[config.mk]
export PLATFORM = asap7
export DESIGN_NAME = fp_compare_sequencer_flat
export DESIGN_NICKNAME = d
export VERILOG_FILES = /design/src/rtl/fp_compare_sequencer_if.sv /design/src/rtl/fp_compare_sequencer.sv /design/src/flat_wrapper.sv
export SDC_FILE = /design/constraint.sdc
export NUM_CORES = 1
export LEC_CHECK = 0
export ABC_AREA = 0
export ABC_CLOCK_PERIOD_IN_PS = 1121
export BUFFER_PORTS_ARGS = -buffer_cell BUFx2_ASAP7_75t_R
export CAP_MARGIN = 20
export CORE_MARGIN = 1
export CORE_UTILIZATION = 49
export CORNER = TC
export CTS_BUF_LIST = BUFx8_ASAP7_75t_R
export CTS_CLUSTER_SIZE = 28
export DETAILED_ROUTE_END_ITERATION = 8
export PLACE_DENSITY = 0.75
export SYNTH_ARGS = -nofsm -noshare
export SYNTH_HDL_FRONTEND = slang
export SYNTH_SLANG_ARGS = --single-unit
[constraint.sdc]
# times in ps, capacitances in fF
create_clock -name clk -period 1121 [get_ports clk]
set_input_delay 168.15 -clock clk [delete_from_list [all_inputs] [get_ports clk]]
set_output_delay 168.15 -clock clk [all_outputs]
set_load 1 [all_outputs]
[src/rtl/fp_compare_sequencer_if.sv]
// Operand/result handshake bundle for the field-by-field IEEE 754 comparator.
// slave = sequencer side, master = operand source / result consumer side.
interface fp_compare_sequencer_if #(
   parameter int EXP_W = 8,
   parameter int MAN_W = 23
);
   localparam int W = 1 + EXP_W + MAN_W;

   logic         in_valid;
   logic         in_ready;
   logic [W-1:0] a;
   logic [W-1:0] b;
   logic         out_valid;
   logic         out_ready;
   logic [2:0]   result;
   logic         unordered;
   logic [1:0]   decided_at;

   modport slave (
      input  in_valid, a, b, out_ready,
      output in_ready, out_valid, result, unordered, decided_at
   );

   modport master (
      output in_valid, a, b, out_ready,
      input  in_ready, out_valid, result, unordered, decided_at
   );
endinterface

[src/rtl/fp_compare_sequencer.sv]
// Sequences a single-precision compare sign -> exponent -> mantissa, stopping at the
// first deciding field. Result encoding: 100 eq, 010 a>b, 001 a<b, 000 unordered.
module fp_compare_sequencer #(
   parameter int EXP_W = 8,
   parameter int MAN_W = 23,
   parameter int CNT_W = 16
) (
   input  logic                  clk,
   input  logic                  rst_n,
   fp_compare_sequencer_if.slave io,
   output logic                  busy,
   output logic [CNT_W-1:0]      cmp_count
);
   localparam int W = 1 + EXP_W + MAN_W;

   typedef enum logic [2:0] {S_IDLE, S_SIGN, S_EXP, S_MANT, S_DONE} state_t;

   state_t           state_q, state_d;
   logic [W-1:0]     a_q, a_d, b_q, b_d;
   logic [2:0]       result_q, result_d;
   logic             unord_q, unord_d;
   logic [1:0]       dec_q, dec_d;
   logic [CNT_W-1:0] cnt_q, cnt_d;

   logic             sa, sb;
   logic [EXP_W-1:0] ea, eb;
   logic [MAN_W-1:0] ma, mb;
   logic             nan_a, nan_b, zero_a, zero_b;

   assign sa = a_q[W-1];
   assign sb = b_q[W-1];
   assign ea = a_q[W-2:MAN_W];
   assign eb = b_q[W-2:MAN_W];
   assign ma = a_q[MAN_W-1:0];
   assign mb = b_q[MAN_W-1:0];

   assign nan_a  = (&ea) && (|ma);
   assign nan_b  = (&eb) && (|mb);
   assign zero_a = ~(|ea) && ~(|ma);
   assign zero_b = ~(|eb) && ~(|mb);

   always_comb begin
      state_d  = state_q;
      a_d      = a_q;
      b_d      = b_q;
      result_d = result_q;
      unord_d  = unord_q;
      dec_d    = dec_q;
      cnt_d    = cnt_q;
      unique case (state_q)
         S_IDLE: begin
            if (io.in_valid) begin
               a_d     = io.a;
               b_d     = io.b;
               state_d = S_SIGN;
            end
         end
         S_SIGN: begin
            state_d = S_DONE;
            dec_d   = 2'd0;
            unord_d = 1'b0;
            if (nan_a || nan_b) begin
               result_d = 3'b000;
               unord_d  = 1'b1;
            end else if (zero_a && zero_b) begin
               result_d = 3'b100;
            end else if (sa != sb) begin
               result_d = sa ? 3'b001 : 3'b010;
            end else begin
               state_d = S_EXP;
            end
         end
         S_EXP: begin
            // Same sign: larger magnitude wins for positives, loses for negatives.
            if (ea != eb) begin
               result_d = ((ea > eb) ^ sa) ? 3'b010 : 3'b001;
               unord_d  = 1'b0;
               dec_d    = 2'd1;
               state_d  = S_DONE;
            end else begin
               state_d = S_MANT;
            end
         end
         S_MANT: begin
            if (ma == mb) result_d = 3'b100;
            else          result_d = ((ma > mb) ^ sa) ? 3'b010 : 3'b001;
            unord_d = 1'b0;
            dec_d   = 2'd2;
            state_d = S_DONE;
         end
         S_DONE: begin
            if (io.out_ready) begin
               state_d = S_IDLE;
               if (!(&cnt_q)) cnt_d = cnt_q + 1'b1;
            end
         end
         default: state_d = S_IDLE;
      endcase
   end

   always_ff @(posedge clk or negedge rst_n) begin
      if (!rst_n) begin
         state_q  <= S_IDLE;
         a_q      <= '0;
         b_q      <= '0;
         result_q <= 3'b000;
         unord_q  <= 1'b0;
         dec_q    <= 2'd0;
         cnt_q    <= '0;
      end else begin
         state_q  <= state_d;
         a_q      <= a_d;
         b_q      <= b_d;
         result_q <= result_d;
         unord_q  <= unord_d;
         dec_q    <= dec_d;
         cnt_q    <= cnt_d;
      end
   end

   assign io.in_ready   = (state_q == S_IDLE);
   assign io.out_valid  = (state_q == S_DONE);
   assign io.result     = result_q;
   assign io.unordered  = unord_q;
   assign io.decided_at = dec_q;
   assign busy          = (state_q != S_IDLE);
   assign cmp_count     = cnt_q;
endmodule
[src/flat_wrapper.sv]
// flat-port wrapper written by rule: the top's interface ports become plain ports
module fp_compare_sequencer_flat 
#(
   parameter int EXP_W = 8,
   parameter int MAN_W = 23,
   parameter int CNT_W = 16
)
  (clk, rst_n, busy, cmp_count, io_in_valid, io_a, io_b, io_out_ready, io_in_ready, io_out_valid, io_result, io_unordered, io_decided_at);
  fp_compare_sequencer_if #(.EXP_W(EXP_W), .MAN_W(MAN_W)) io_i ();
  input  logic clk;
  input  logic rst_n;
  output logic busy;
  output logic [CNT_W-1:0] cmp_count;
  input wire logic [$bits(io_i.in_valid)-1:0] io_in_valid;
  input wire logic [$bits(io_i.a)-1:0] io_a;
  input wire logic [$bits(io_i.b)-1:0] io_b;
  input wire logic [$bits(io_i.out_ready)-1:0] io_out_ready;
  output wire logic [$bits(io_i.in_ready)-1:0] io_in_ready;
  output wire logic [$bits(io_i.out_valid)-1:0] io_out_valid;
  output wire logic [$bits(io_i.result)-1:0] io_result;
  output wire logic [$bits(io_i.unordered)-1:0] io_unordered;
  output wire logic [$bits(io_i.decided_at)-1:0] io_decided_at;
  assign io_i.in_valid = io_in_valid;
  assign io_i.a = io_a;
  assign io_i.b = io_b;
  assign io_i.out_ready = io_out_ready;
  assign io_in_ready = io_i.in_ready;
  assign io_out_valid = io_i.out_valid;
  assign io_result = io_i.result;
  assign io_unordered = io_i.unordered;
  assign io_decided_at = io_i.decided_at;
  fp_compare_sequencer #(.EXP_W(EXP_W), .MAN_W(MAN_W), .CNT_W(CNT_W)) u_core (.clk(clk), .rst_n(rst_n), .io(io_i), .busy(busy), .cmp_count(cmp_count));
endmodule
==> results of run 1 <==
==> cells in the mapped netlist, types with 6 or more instances <==
cell,number,area share (%)
AND2x2,12,1.5
AND3x1,9,1.1
AND4x1,17,2.5
AND5x1,6,0.99
AO21x1,71,8.8
AO22x1,7,1.3
BUFx2,16,1.6
DFFASRHQNx1,89,48
INVx1,66,4.1
NAND2x1,7,0.87
NOR2x1,68,8.4
OA211x2,9,1.5
OA21x2,12,1.7
OAI21x1,9,1.5
OR3x1,7,0.87
XNOR2x2,27,6.1
==> logic make-up after synthesis <==
group / Yosys count
compound gates: 135
xor+xnor: 31
fa+ha+maj: 1
buf+inv: 82
flops: 89
other cells: 1
simple gates: 141
==> routing by layer <==
metal / track usage (%) / vias up / share of wire (%)
M3: 16.59 / 269 / 48
M2: 19.76 / 2669 / 39
M7: 0 / - / 0
M1: - / 1894 / -
M5: 2.525 / 0 / 3.5
M6: 0 / 0 / 0
M4: 3.354 / 55 / 9.7
==> power breakdown <==
part	total, W	switching, W	internal [W]
Clock	0.0000676	0.0000368	0.0000307
Sequential	0.000209	0.0000602	0.000149
Combinational	0.000246	0.000106	0.000140
Total	0.000523	0.000203	0.000320
==> critical path, delay by kind of cell, from the launching register on <==
kind	cells	cell delay, ps
compound gates	1	44
simple gates	6	269
xor+xnor	1	22
flops	1	71
==> flip-flops by register name, indices dropped and copies added (netlist names) <==
signal,flops
u_core.cmp_count,16
u_core.b_q,32
u_core.io.result,3
u_core.io.decided_at,2
u_core.a_q,32
u_core.state_q,3
u_core.io.unordered,1
==> area by class of cell <==
cell class	instances	area, um^2	share of cell area [%]
well taps	88	2.566	3.004
repair buffers	94	6.955	8.143
multi-input cells	308	32.94	38.56
flip-flops and latches	89	33.74	39.50
clock inverters	7	0.8602	1.007
clock buffers	9	1.575	1.844
inverters	66	2.887	3.380
tie cells	89	3.893	4.558
==> path summary, 6_finish.rpt <==
check                                       end  slack (ps)  cells after the start
setup / recovery           u_core.cmp_count[10]         698                      8
hold / removal             u_core.cmp_count[15]          63                      1
setup reg to reg           u_core.cmp_count[10]         698                      8
hold reg to reg            u_core.cmp_count[15]          63                      1
max in group asynchronous        u_core.b_q[20]         856                      2
min in group asynchronous   u_core.io.result[0]         122                      1
==> per-stage QoR <==
| step | power, W | setup WS (ps) |
|---|---|---|
| final | 0.0005229 | 697.9 |
| after detailed placement | 0.0004549 | 696.5 |
| after global routing | 0.0005416 | 688.8 |
| after floorplan | 0.0004194 | 714.1 |
| after global placement | 0.0004494 | 700.8 |
| after CTS | 0.0005220 | 699.1 |
==> impl_metrics.csv, run 1 <==
group,metric,value,unit
worst_setup_path,critPathArrivalTime,463,ps
clock_tree,cts_resized,0,
sta,min_period_over_period,37.75,%
routing,totalWireLength,1.332,mm
yosys,synth_compound_area_share,20.83,%
yosys,synthFlopType,"DFFASRHQNx1",
power,ir_drop,1404,uV
cells_and_area,fillers,764,
clock_tree,clk_latency,56,ps
routing,num_vias,4887,
clock_tree,cts_made_buffers,9,
die,initial_core_util,49.69,%
sta,rsz0062_at_grt,"no",
worst_setup_path,cp_slowest_stage_delay,71,ps
yosys,synth_area,70.77,um^2
cells_and_area,final_area,85.41,um^2
die,io_pins,93,
die,core,142.4,um^2
cells_and_area,layout-drive-gt1-share,28.25,%
yosys,synthAdderAreaFrac,0.1854,%
global_routing,grt_pass1_wl,2.192,mm
die,die_area,196.5,um^2
cells_and_area,final_common_cell,"BUFx2",
routing,ant_nets,0,
sta,final.setup.tns,0,ps
run,drv_cap,0,
run_status,violations,"max-slew violations",
routing,first_pass_iters,3,
hold_path,holdCritStartpoint,"u_core.cmp_count[15]",
routing,route.m3.wl,643,um
hold_path,hold_class,"register to register",
sta,fin_skew,3.628,ps
placed_design,gp_congestion,0.5248,
die,rows,44,
placed_design,place_inst,734,
clock_tree,postCtsSetupBuffers,0,
sta,hold_violations,0,
power,p_leak,53.55,nW
cells_and_area,final_core_util,59.97,%
yosys,yosys_warnings,1,
clock_tree,clock_path_buffers,2,
yosys,synth_xor_xnor_area_share,7.087,%
yosys,synth_comb_area_leader,"compound AO/OA/AOI/OAI gates",
yosys,syn_area_per_cell,0.1474,um^2
routing,routedWlPerCell,1.776,um
sta,setup_viol,0,
die,fp.dieW,14.02,um
sta,layout_min_cycle_time,423.1,ps
sta,fmax,2363,MHz
yosys,yosys.area_share.simple,18.44,%
die,die_h,14.02,um
worst_setup_path,path_cells,"OR4x2, OR4x2, OR4x1, OR4x1, OAI21x1, OR3x2, OR3x2, XNOR2x1",
clock_tree,cts.sinks,89,
worst_setup_path,cp-startpoint,"u_core.cmp_count[3]",
run_status,status,"finished, violations left",
placed_design,place_area,82.97,um^2
sta,final_max_slew_viol_count,39,
worst_setup_path,crit_slowest_cell,"DFFASRHQNx1",
worst_setup_path,worstSetupPathType,"register to register",
yosys,synthCells,480,
clock_tree,cts_root_buf,"BUFx8",
cells_and_area,stdcell_count,750,
cells_and_area,area.growth.synth_to_final,20.68,%
worst_setup_path,crit_required,1160,ps
yosys,synth.yosys.seq_area_share,47.67,%
worst_setup_path,end_kind,"register",
sta,timing.slew.headroom,-4.235,%
routing,dr_wl_m4,129,um
sta,tightest_slew,333.6,ps
global_routing,grt-ovfl-total,0,
clock_tree,cts_hold_buffers,0,
worst_setup_path,worst_setup_path_start_kind,"register",
clock_tree,cts_tree,"done",
yosys,synth_seq_cells,89,
cells_and_area,insertedDiodeCount,0,
yosys,synth-async-reset-ratio,100.0,%
routing,drt-m2-wl,513,um
routing,dr.first_iter.drc_count,129,
worst_setup_path,r2r_start,"u_core.cmp_count[3]",
placed_design,portBuffers,92,
worst_setup_path,cp_max_fo,10,
clock_tree,htree_levels,3,
routing,viasPerCell,6.516,
cells_and_area,nNetsFinal,725,
routing,drcViolationCount,0,
yosys,ys_types,37,
global_routing,grt_pass1_vias,4684,
placed_design,dp_hpwl,997,um
global_routing,grt_max_degree,129,
clock_tree,clk_pin_slew_worst_paths,19,ps
power,power.density,6122,nW/um^2
sta,whs,63.03,ps
cells_and_area,final_cell_mix,"BUFx2, DFFASRHQNx1, TIEHIx1",
global_routing,track_usage,8.584,%
Note: power is estimated with default switching activity, not from simulation.
==> run 2: changes to the inputs <==
Settings changed: ABC_AREA 0 to 1, ABC_CLOCK_PERIOD_IN_PS 1121 to 360, PLACE_DENSITY 0.75 to 0.77.
Clock period 1121 ps to 360 ps, I/O delays scaled along.
==> run 2 against run 1 <==
The flow now finishes without violations. Global-route usage is essentially flat. Via count grew 19%. Synthesized cell count grew 37%. Sequential cell count is the same. Design area grew 18%. Total power grew to 3.6 times the previous value. Area after synthesis grew 21%. Cell count grew 25%. Clock power grew to 3.1 times the previous value. Worst hold slack lost 49 ps. Critical path type unchanged. Largest power group unchanged. Highest routed layer unchanged.
==> impl_metrics.csv, run 2 <==
group,metric,value,unit
worst_setup_path,r2r_start,"u_core.cmp_count[1]",
global_routing,grt_pass1_vias,5569,
die,die_area,232.2,um^2
die,die_h,15.24,um
die,io_pins,93,
worst_setup_path,rr_worst_depth,9,
clock_tree,cts_made_buffers,9,
yosys,yosys_warnings,1,
worst_setup_path,r2r-end,"u_core.cmp_count[5]",
cells_and_area,layout-drive-gt1-share,23.57,%
routing,totalWireLength,1.535,mm
cells_and_area,area.growth.synth_to_final,17.40,%
global_routing,grt_max_degree,85,
placed_design,dp_hpwl,1.210,mm
yosys,synth_area,85.89,um^2
sta,fin_ws,27.95,ps
sta,min_period_over_period,92.24,%
hold_path,hold_class,"primary input to async pin",
routing,dr.max_layer_used,"M5",
routing,drcViolationCount,0,
power,comb_power_share,55.4,%
yosys,synth_seq_cells,89,
yosys,synth_top_area_share,39.28,%
global_routing,track_usage,8.573,%
routing,routedWlPerCell,1.640,um
power,power.density,18520,nW/um^2
global_routing,grt_pass1_wl,2.553,mm
cells_and_area,nNetsFinal,903,
run,drv_cap,0,
worst_setup_path,end_kind,"register",
sta,fin_skew,3.846,ps
worst_setup_path,critPathArrivalTime,372,ps
cells_and_area,insertedDiodeCount,0,
worst_setup_path,cp_max_fo,6,
cells_and_area,final_common_cell,"NAND2x1",
power,p_int,0.001026,W
cells_and_area,stdcell_count,936,
yosys,syn_area_per_cell,0.1303,um^2
sta,final.setup.tns,0,ps
sta,timing.slew.headroom,53.04,%
sta,fmax,3012,MHz
clock_tree,cts_resized,0,
yosys,ys_top_cells_by_count,"NAND2x1, INVx1, DFFASRHQNx1, NOR2x1, AND3x1",
clock_tree,htree_levels,3,
placed_design,dp_slack,30.49,ps
die,initial_core_util,50.30,%
power,p_leak,65.74,nW
power,ir_drop,4504,uV
yosys,yosysTopAreaCell,"DFFASRHQNx1",
clock_tree,cts_hold_buffers,0,
routing,dr.first_iter.drc_count,121,
routing,first_pass_iters,3,
cells_and_area,final_cell_mix,"NAND2x1, INVx1, BUFx2",
die,fp.dieW,15.24,um
sta,hold_violations,0,
run_status,status,"finished clean",
clock_tree,clk_pin_slew_worst_paths,19,ps
power,net-switching-power,0.0008411,W
routing,drt-m2-wl,582,um
cells_and_area,final_area,100.8,um^2
yosys,synthCells,659,
placed_design,gp_congestion,0.5624,
yosys,synth.yosys.seq_area_share,39.28,%
routing,route.m3.wl,750,um
die,rows,48,
global_routing,grt-ovfl-total,0,
power,clkPwrFrac,11.4,%
clock_tree,clk_latency,55,ps
clock_tree,cts_tree,"done",
sta,tightest_slew,150.3,ps
yosys,ys_types,37,
routing,viasPerCell,6.228,
worst_setup_path,worstSetupPathType,"register to register",
die,core,170.8,um^2
routing,num_vias,5829,
routing,dr_wl_m4,146,um
sta,final_max_slew_viol_count,0,
yosys,synth_area_leaders,"DFFASRHQNx1, NAND2x1, NOR2x1, AND3x1, AO21x1",
routing,ant_nets,0,
placed_design,place_inst,920,
placed_design,place_area,98.34,um^2
yosys,synthFlopType,"DFFASRHQNx1",
clock_tree,clock_path_buffers,2,
sta,whs,14.29,ps
worst_setup_path,reg2reg_slack,28,ps
clock_tree,cts.sinks,89,
worst_setup_path,crit_required,400,ps
power,power_frac_seq,33.3,%
yosys,synth.most_common_cell,"NAND2x1",
clock_tree,cts_root_buf,"BUFx8",
sta,layout_min_cycle_time,332.1,ps
placed_design,portBuffers,92,
sta,rsz0062_at_grt,"no",
yosys,synth-async-reset-ratio,100.0,%
clock_tree,postCtsSetupBuffers,0,
sta,setup_viol,0,
worst_setup_path,worst_setup_path_start_kind,"register",
power,swShare,45.04,%
[run 2: changes by cell type in the layout (fill, tap and decap cells not counted), sizes merged, moves of 12 or more]
cell,delta
AND3,+51
OA21,+12
NAND2,+94
XOR2,+25
XNOR2,-25
INV,+33
NOR2,+21
AO21,-20
AOI21,+24
OAI21,+12
[run 2: area by class of cell]
class                   instances  area (um^2)
inverters                     101        4.534
multi-input cells             444        45.58
fillers                       962        69.93
well taps                      96        2.799
clock inverters                 5       0.5686
repair buffers                101        7.800
flip-flops and latches         89        33.74
clock buffers                  11        1.925
tie cells                      89        3.893
[run 2: how the worst max path moves through the flow]
stage                              from                   to  slack, ps  cells after the start
detailed placement  u_core.cmp_count[1]  u_core.cmp_count[5]         30                      9
global placement    u_core.cmp_count[1]  u_core.cmp_count[5]         36                      9
CTS                 u_core.cmp_count[1]  u_core.cmp_count[5]         28                      9
global route          u_core.state_q[0]                 busy         16                      4
floorplan           u_core.cmp_count[0]  u_core.cmp_count[1]         45                      9
finish              u_core.cmp_count[1]  u_core.cmp_count[5]         28                      9
[run 2: cell families (layout without fill, tap and decap cells)]
logic type                 count (synthesis)  after routing  synth area share [%]
AOI/OAI and AO/OA                        131            131                 15.97
xor gates and xnor gates                  31             31                 5.856
adders and majority gates                  4              4                0.6111
buffers and inverters                    125            218                 7.605
DFF                                       89             89                 39.28
other                                      1             89               0.05093
and+or+nand+nor                          278            278                 30.62
[run 2: worst max-delay path, cell delays in order, from the launching register on]
cell	delay (ps)
DFFASRHQNx1	72
NOR2x2	21
NAND2x2	16
NOR2x2	16
AND4x2	45
AND3x4	31
AO21x2	38
BUFx6f	29
NOR2x2	13
XOR2x2	34
[run 2: power by group through the flow]
stage	logic (W)	clock network [W]	registers, W
after floorplan	0.000938	0	0.000602
after global placement	0.00103	0	0.000628
after detailed placement	0.00104	0	0.000629
after CTS	0.00104	0.000215	0.000622
after global routing	0.00109	0.000226	0.000632
final	0.00103	0.000212	0.000621
[run 2: per-layer routing]
layer,vias to the layer above,GRT usage [%]
M1,2344,-
M2,3149,19.49
M3,270,17.15
M4,66,2.662
M5,0,2.699
M6,0,0
M7,-,0
[run 2: metrics by stage]
step / util, % / power, W
after CTS: 59.05 / 0.001878
after floorplan: - / 0.001541
after global placement: 57.59 / 0.001656
after global routing: 59.05 / 0.001952
after detailed placement: 57.59 / 0.001666
final: 59.05 / 0.001867
==> run 3: changes to the inputs <==
Settings changed: CTS_BUF_LIST BUFx8_ASAP7_75t_R to BUFx2_ASAP7_75t_R, SLEW_MARGIN from default to 20.
==> run 3 against run 2 <==
Critical endpoint is now busy. Largest power group unchanged. First-iteration DRC count grew 15%. Clock skew up 3.4 ps. Global-route usage increased by 0.082 points. Count of clock-buffer cells in the layout is the same. Clock power is 35% lower. Design area up 1.2%. Cell count increased by 3.3%. Sequential cell count unchanged.
==> impl_metrics.csv, run 3 (synthesized netlist as in run 2, its figures left out) <==
group,metric,value,unit
run_status,status,"finished clean",
worst_setup_path,critPathArrivalTime,284,ps
cells_and_area,final_core_util,59.74,%
power,comb_power_share,58.1,%
sta,whs,7.801,ps
die,die_h,15.24,um
clock_tree,cts_root_buf,"BUFx2",
clock_tree,htree_levels,3,
global_routing,grt_pass1_wl,2.589,mm
worst_setup_path,end_kind,"output port",
hold_path,hold_class,"primary input to register",
worst_setup_path,r2r-end,"u_core.cmp_count[5]",
clock_tree,clock_path_buffers,2,
cells_and_area,nNetsFinal,934,
run,drv_cap,0,
sta,tightest_slew,198.5,ps
sta,rsz0062_at_grt,"no",
clock_tree,clk_pin_slew_worst_paths,45,ps
global_routing,track_usage,8.656,%
placed_design,place_area,98.34,um^2
cells_and_area,stdcell_count,967,
die,core,170.8,um^2
routing,drcViolationCount,0,
global_routing,grt-ovfl-total,0,
routing,dr.first_iter.drc_count,139,
die,initial_core_util,50.30,%
worst_setup_path,r2r_start,"u_core.cmp_count[1]",
power,clkPwrFrac,7.7,%
worst_setup_path,cp_max_fo,44,
power,swShare,46.80,%
cells_and_area,layout-drive-gt1-share,26.52,%
cells_and_area,fillers,963,
power,ir_drop,4273,uV
worst_setup_path,crit_slowest_cell,"DFFASRHQNx1",
worst_setup_path,worst_setup_path_start_kind,"register",
power,p_leak,66.08,nW
cells_and_area,area.growth.synth_to_final,18.77,%
sta,final_max_slew_viol_count,0,
hold_path,min_delay_path_depth,3,
hold_path,hold-path-endpoint,"u_core.b_q[26]",
sta,fmax,2955,MHz
placed_design,dp_hpwl,1.210,mm
power,p_int,0.0009564,W
cells_and_area,final_cell_mix,"BUFx2, NAND2x1, INVx1",
clock_tree,cts_made_buffers,9,
hold_path,holdCritStartpoint,"io_b[26]",
worst_setup_path,reg2reg_slack,26,ps
placed_design,gp_congestion,0.5624,
routing,totalWireLength,1.562,mm
global_routing,grt_pass1_vias,5659,
cells_and_area,insertedDiodeCount,0,
clock_tree,cts_tree,"done",
sta,hold_violations,0,
routing,routedWlPerCell,1.615,um
power,power.density,17620,nW/um^2
sta,setup_viol,0,
worst_setup_path,worstSetupPathType,"register to output port",
routing,first_pass_iters,4,
worst_setup_path,cp_slowest_stage_delay,80,ps
die,rows,48,
sta,min_period_over_period,94.00,%
power,net-switching-power,0.0008414,W
sta,final.setup.tns,0,ps
die,die_area,232.2,um^2
clock_tree,cts.sinks,89,
cells_and_area,final_common_cell,"BUFx2",
sta,timing.slew.headroom,37.97,%
worst_setup_path,crit_required,306,ps
sta,layout_min_cycle_time,338.4,ps
clock_tree,cts_resized,0,
die,io_pins,93,
routing,ant_nets,0,
clock_tree,clk_latency,70,ps
cells_and_area,final_area,102.0,um^2
sta,fin_skew,7.286,ps
worst_setup_path,path_cells,"AND3x1, BUFx6f, INVx1, BUFx2",
global_routing,grt_max_degree,85,
power,power_frac_seq,34.3,%
routing,viasPerCell,6.176,
die,fp.dieW,15.24,um
worst_setup_path,rr_worst_depth,9,
placed_design,place_inst,920,
routing,num_vias,5972,
placed_design,portBuffers,92,
-- run 3: cell types whose count changed in the layout (fill, tap and decap cells not counted) --
| cell | previous run | this run |
|---|---|---|
| BUFx2 | 91 | 132 |
| BUFx8 | 11 | 0 |
| INVx2 | 9 | 11 |
| INVx1 | 95 | 93 |
| BUFx3 | 6 | 7 |
-- run 3: cell type report --
| class | count | area, um^2 | area share (%) |
|---|---|---|---|
| Timing Repair Buffer | 132 | 10.07 | 9.876 |
| Clock buffer | 11 | 0.8019 | 0.7861 |
| Inverter | 101 | 4.534 | 4.445 |
| Sequential cell | 89 | 33.74 | 33.07 |
| Tie cell | 89 | 3.893 | 3.816 |
| Multi-Input combinational cell | 444 | 45.58 | 44.68 |
| Tap cell | 96 | 2.799 | 2.744 |
| Clock inverter | 5 | 0.5978 | 0.5860 |
-- run 3: stage by stage --
step	worst slack [ps]	power, W
floorplan	44.78	0.001541
global placement	36.00	0.001656
detailed placement	30.49	0.001666
CTS	4.745	0.001802
global route	0.2496	0.001880
finish	21.60	0.001798
-- run 3: routing by layer --
metal	GRT usage, %	up-vias	wire length (um)
M5	2.484	0	58
M4	2.611	66	133
M7	0	-	0
M3	17.43	279	765
M6	0	0	0
M2	19.83	3222	605
M1	-	2405	-
-- run 3: critical path, delay by kind of cell (launching register included) --
| kind | cells | cell delay, ps |
|---|---|---|
| flops | 1 | 80 |
| buf+inv | 3 | 92 |
| simple gates | 1 | 41 |
-- run 3: how the worst max path moves through the flow --
stage,startpoint,endpoint,cells past startpoint
global route,u_core.state_q[1],busy,4
detailed placement,u_core.cmp_count[1],u_core.cmp_count[5],9
global placement,u_core.cmp_count[1],u_core.cmp_count[5],9
floorplan,u_core.cmp_count[0],u_core.cmp_count[1],9
CTS,u_core.state_q[0],busy,4
finish,u_core.state_q[1],busy,4
-- run 3: what timing repair did --
item,CTS,global route
setup endpoints to repair,0,1
hold buffers,24,6
setup buffers,0,1
hold endpoints to repair,58,6
-- run 3: power groups by stage --
stage,registers (W),clock network (W),logic (W)
global placement,0.000628,0,0.00103
floorplan,0.000602,0,0.000938
CTS,0.000618,0.000140,0.00104
global route,0.000627,0.000150,0.00110
detailed placement,0.000629,0,0.00104
finish,0.000616,0.000138,0.00104
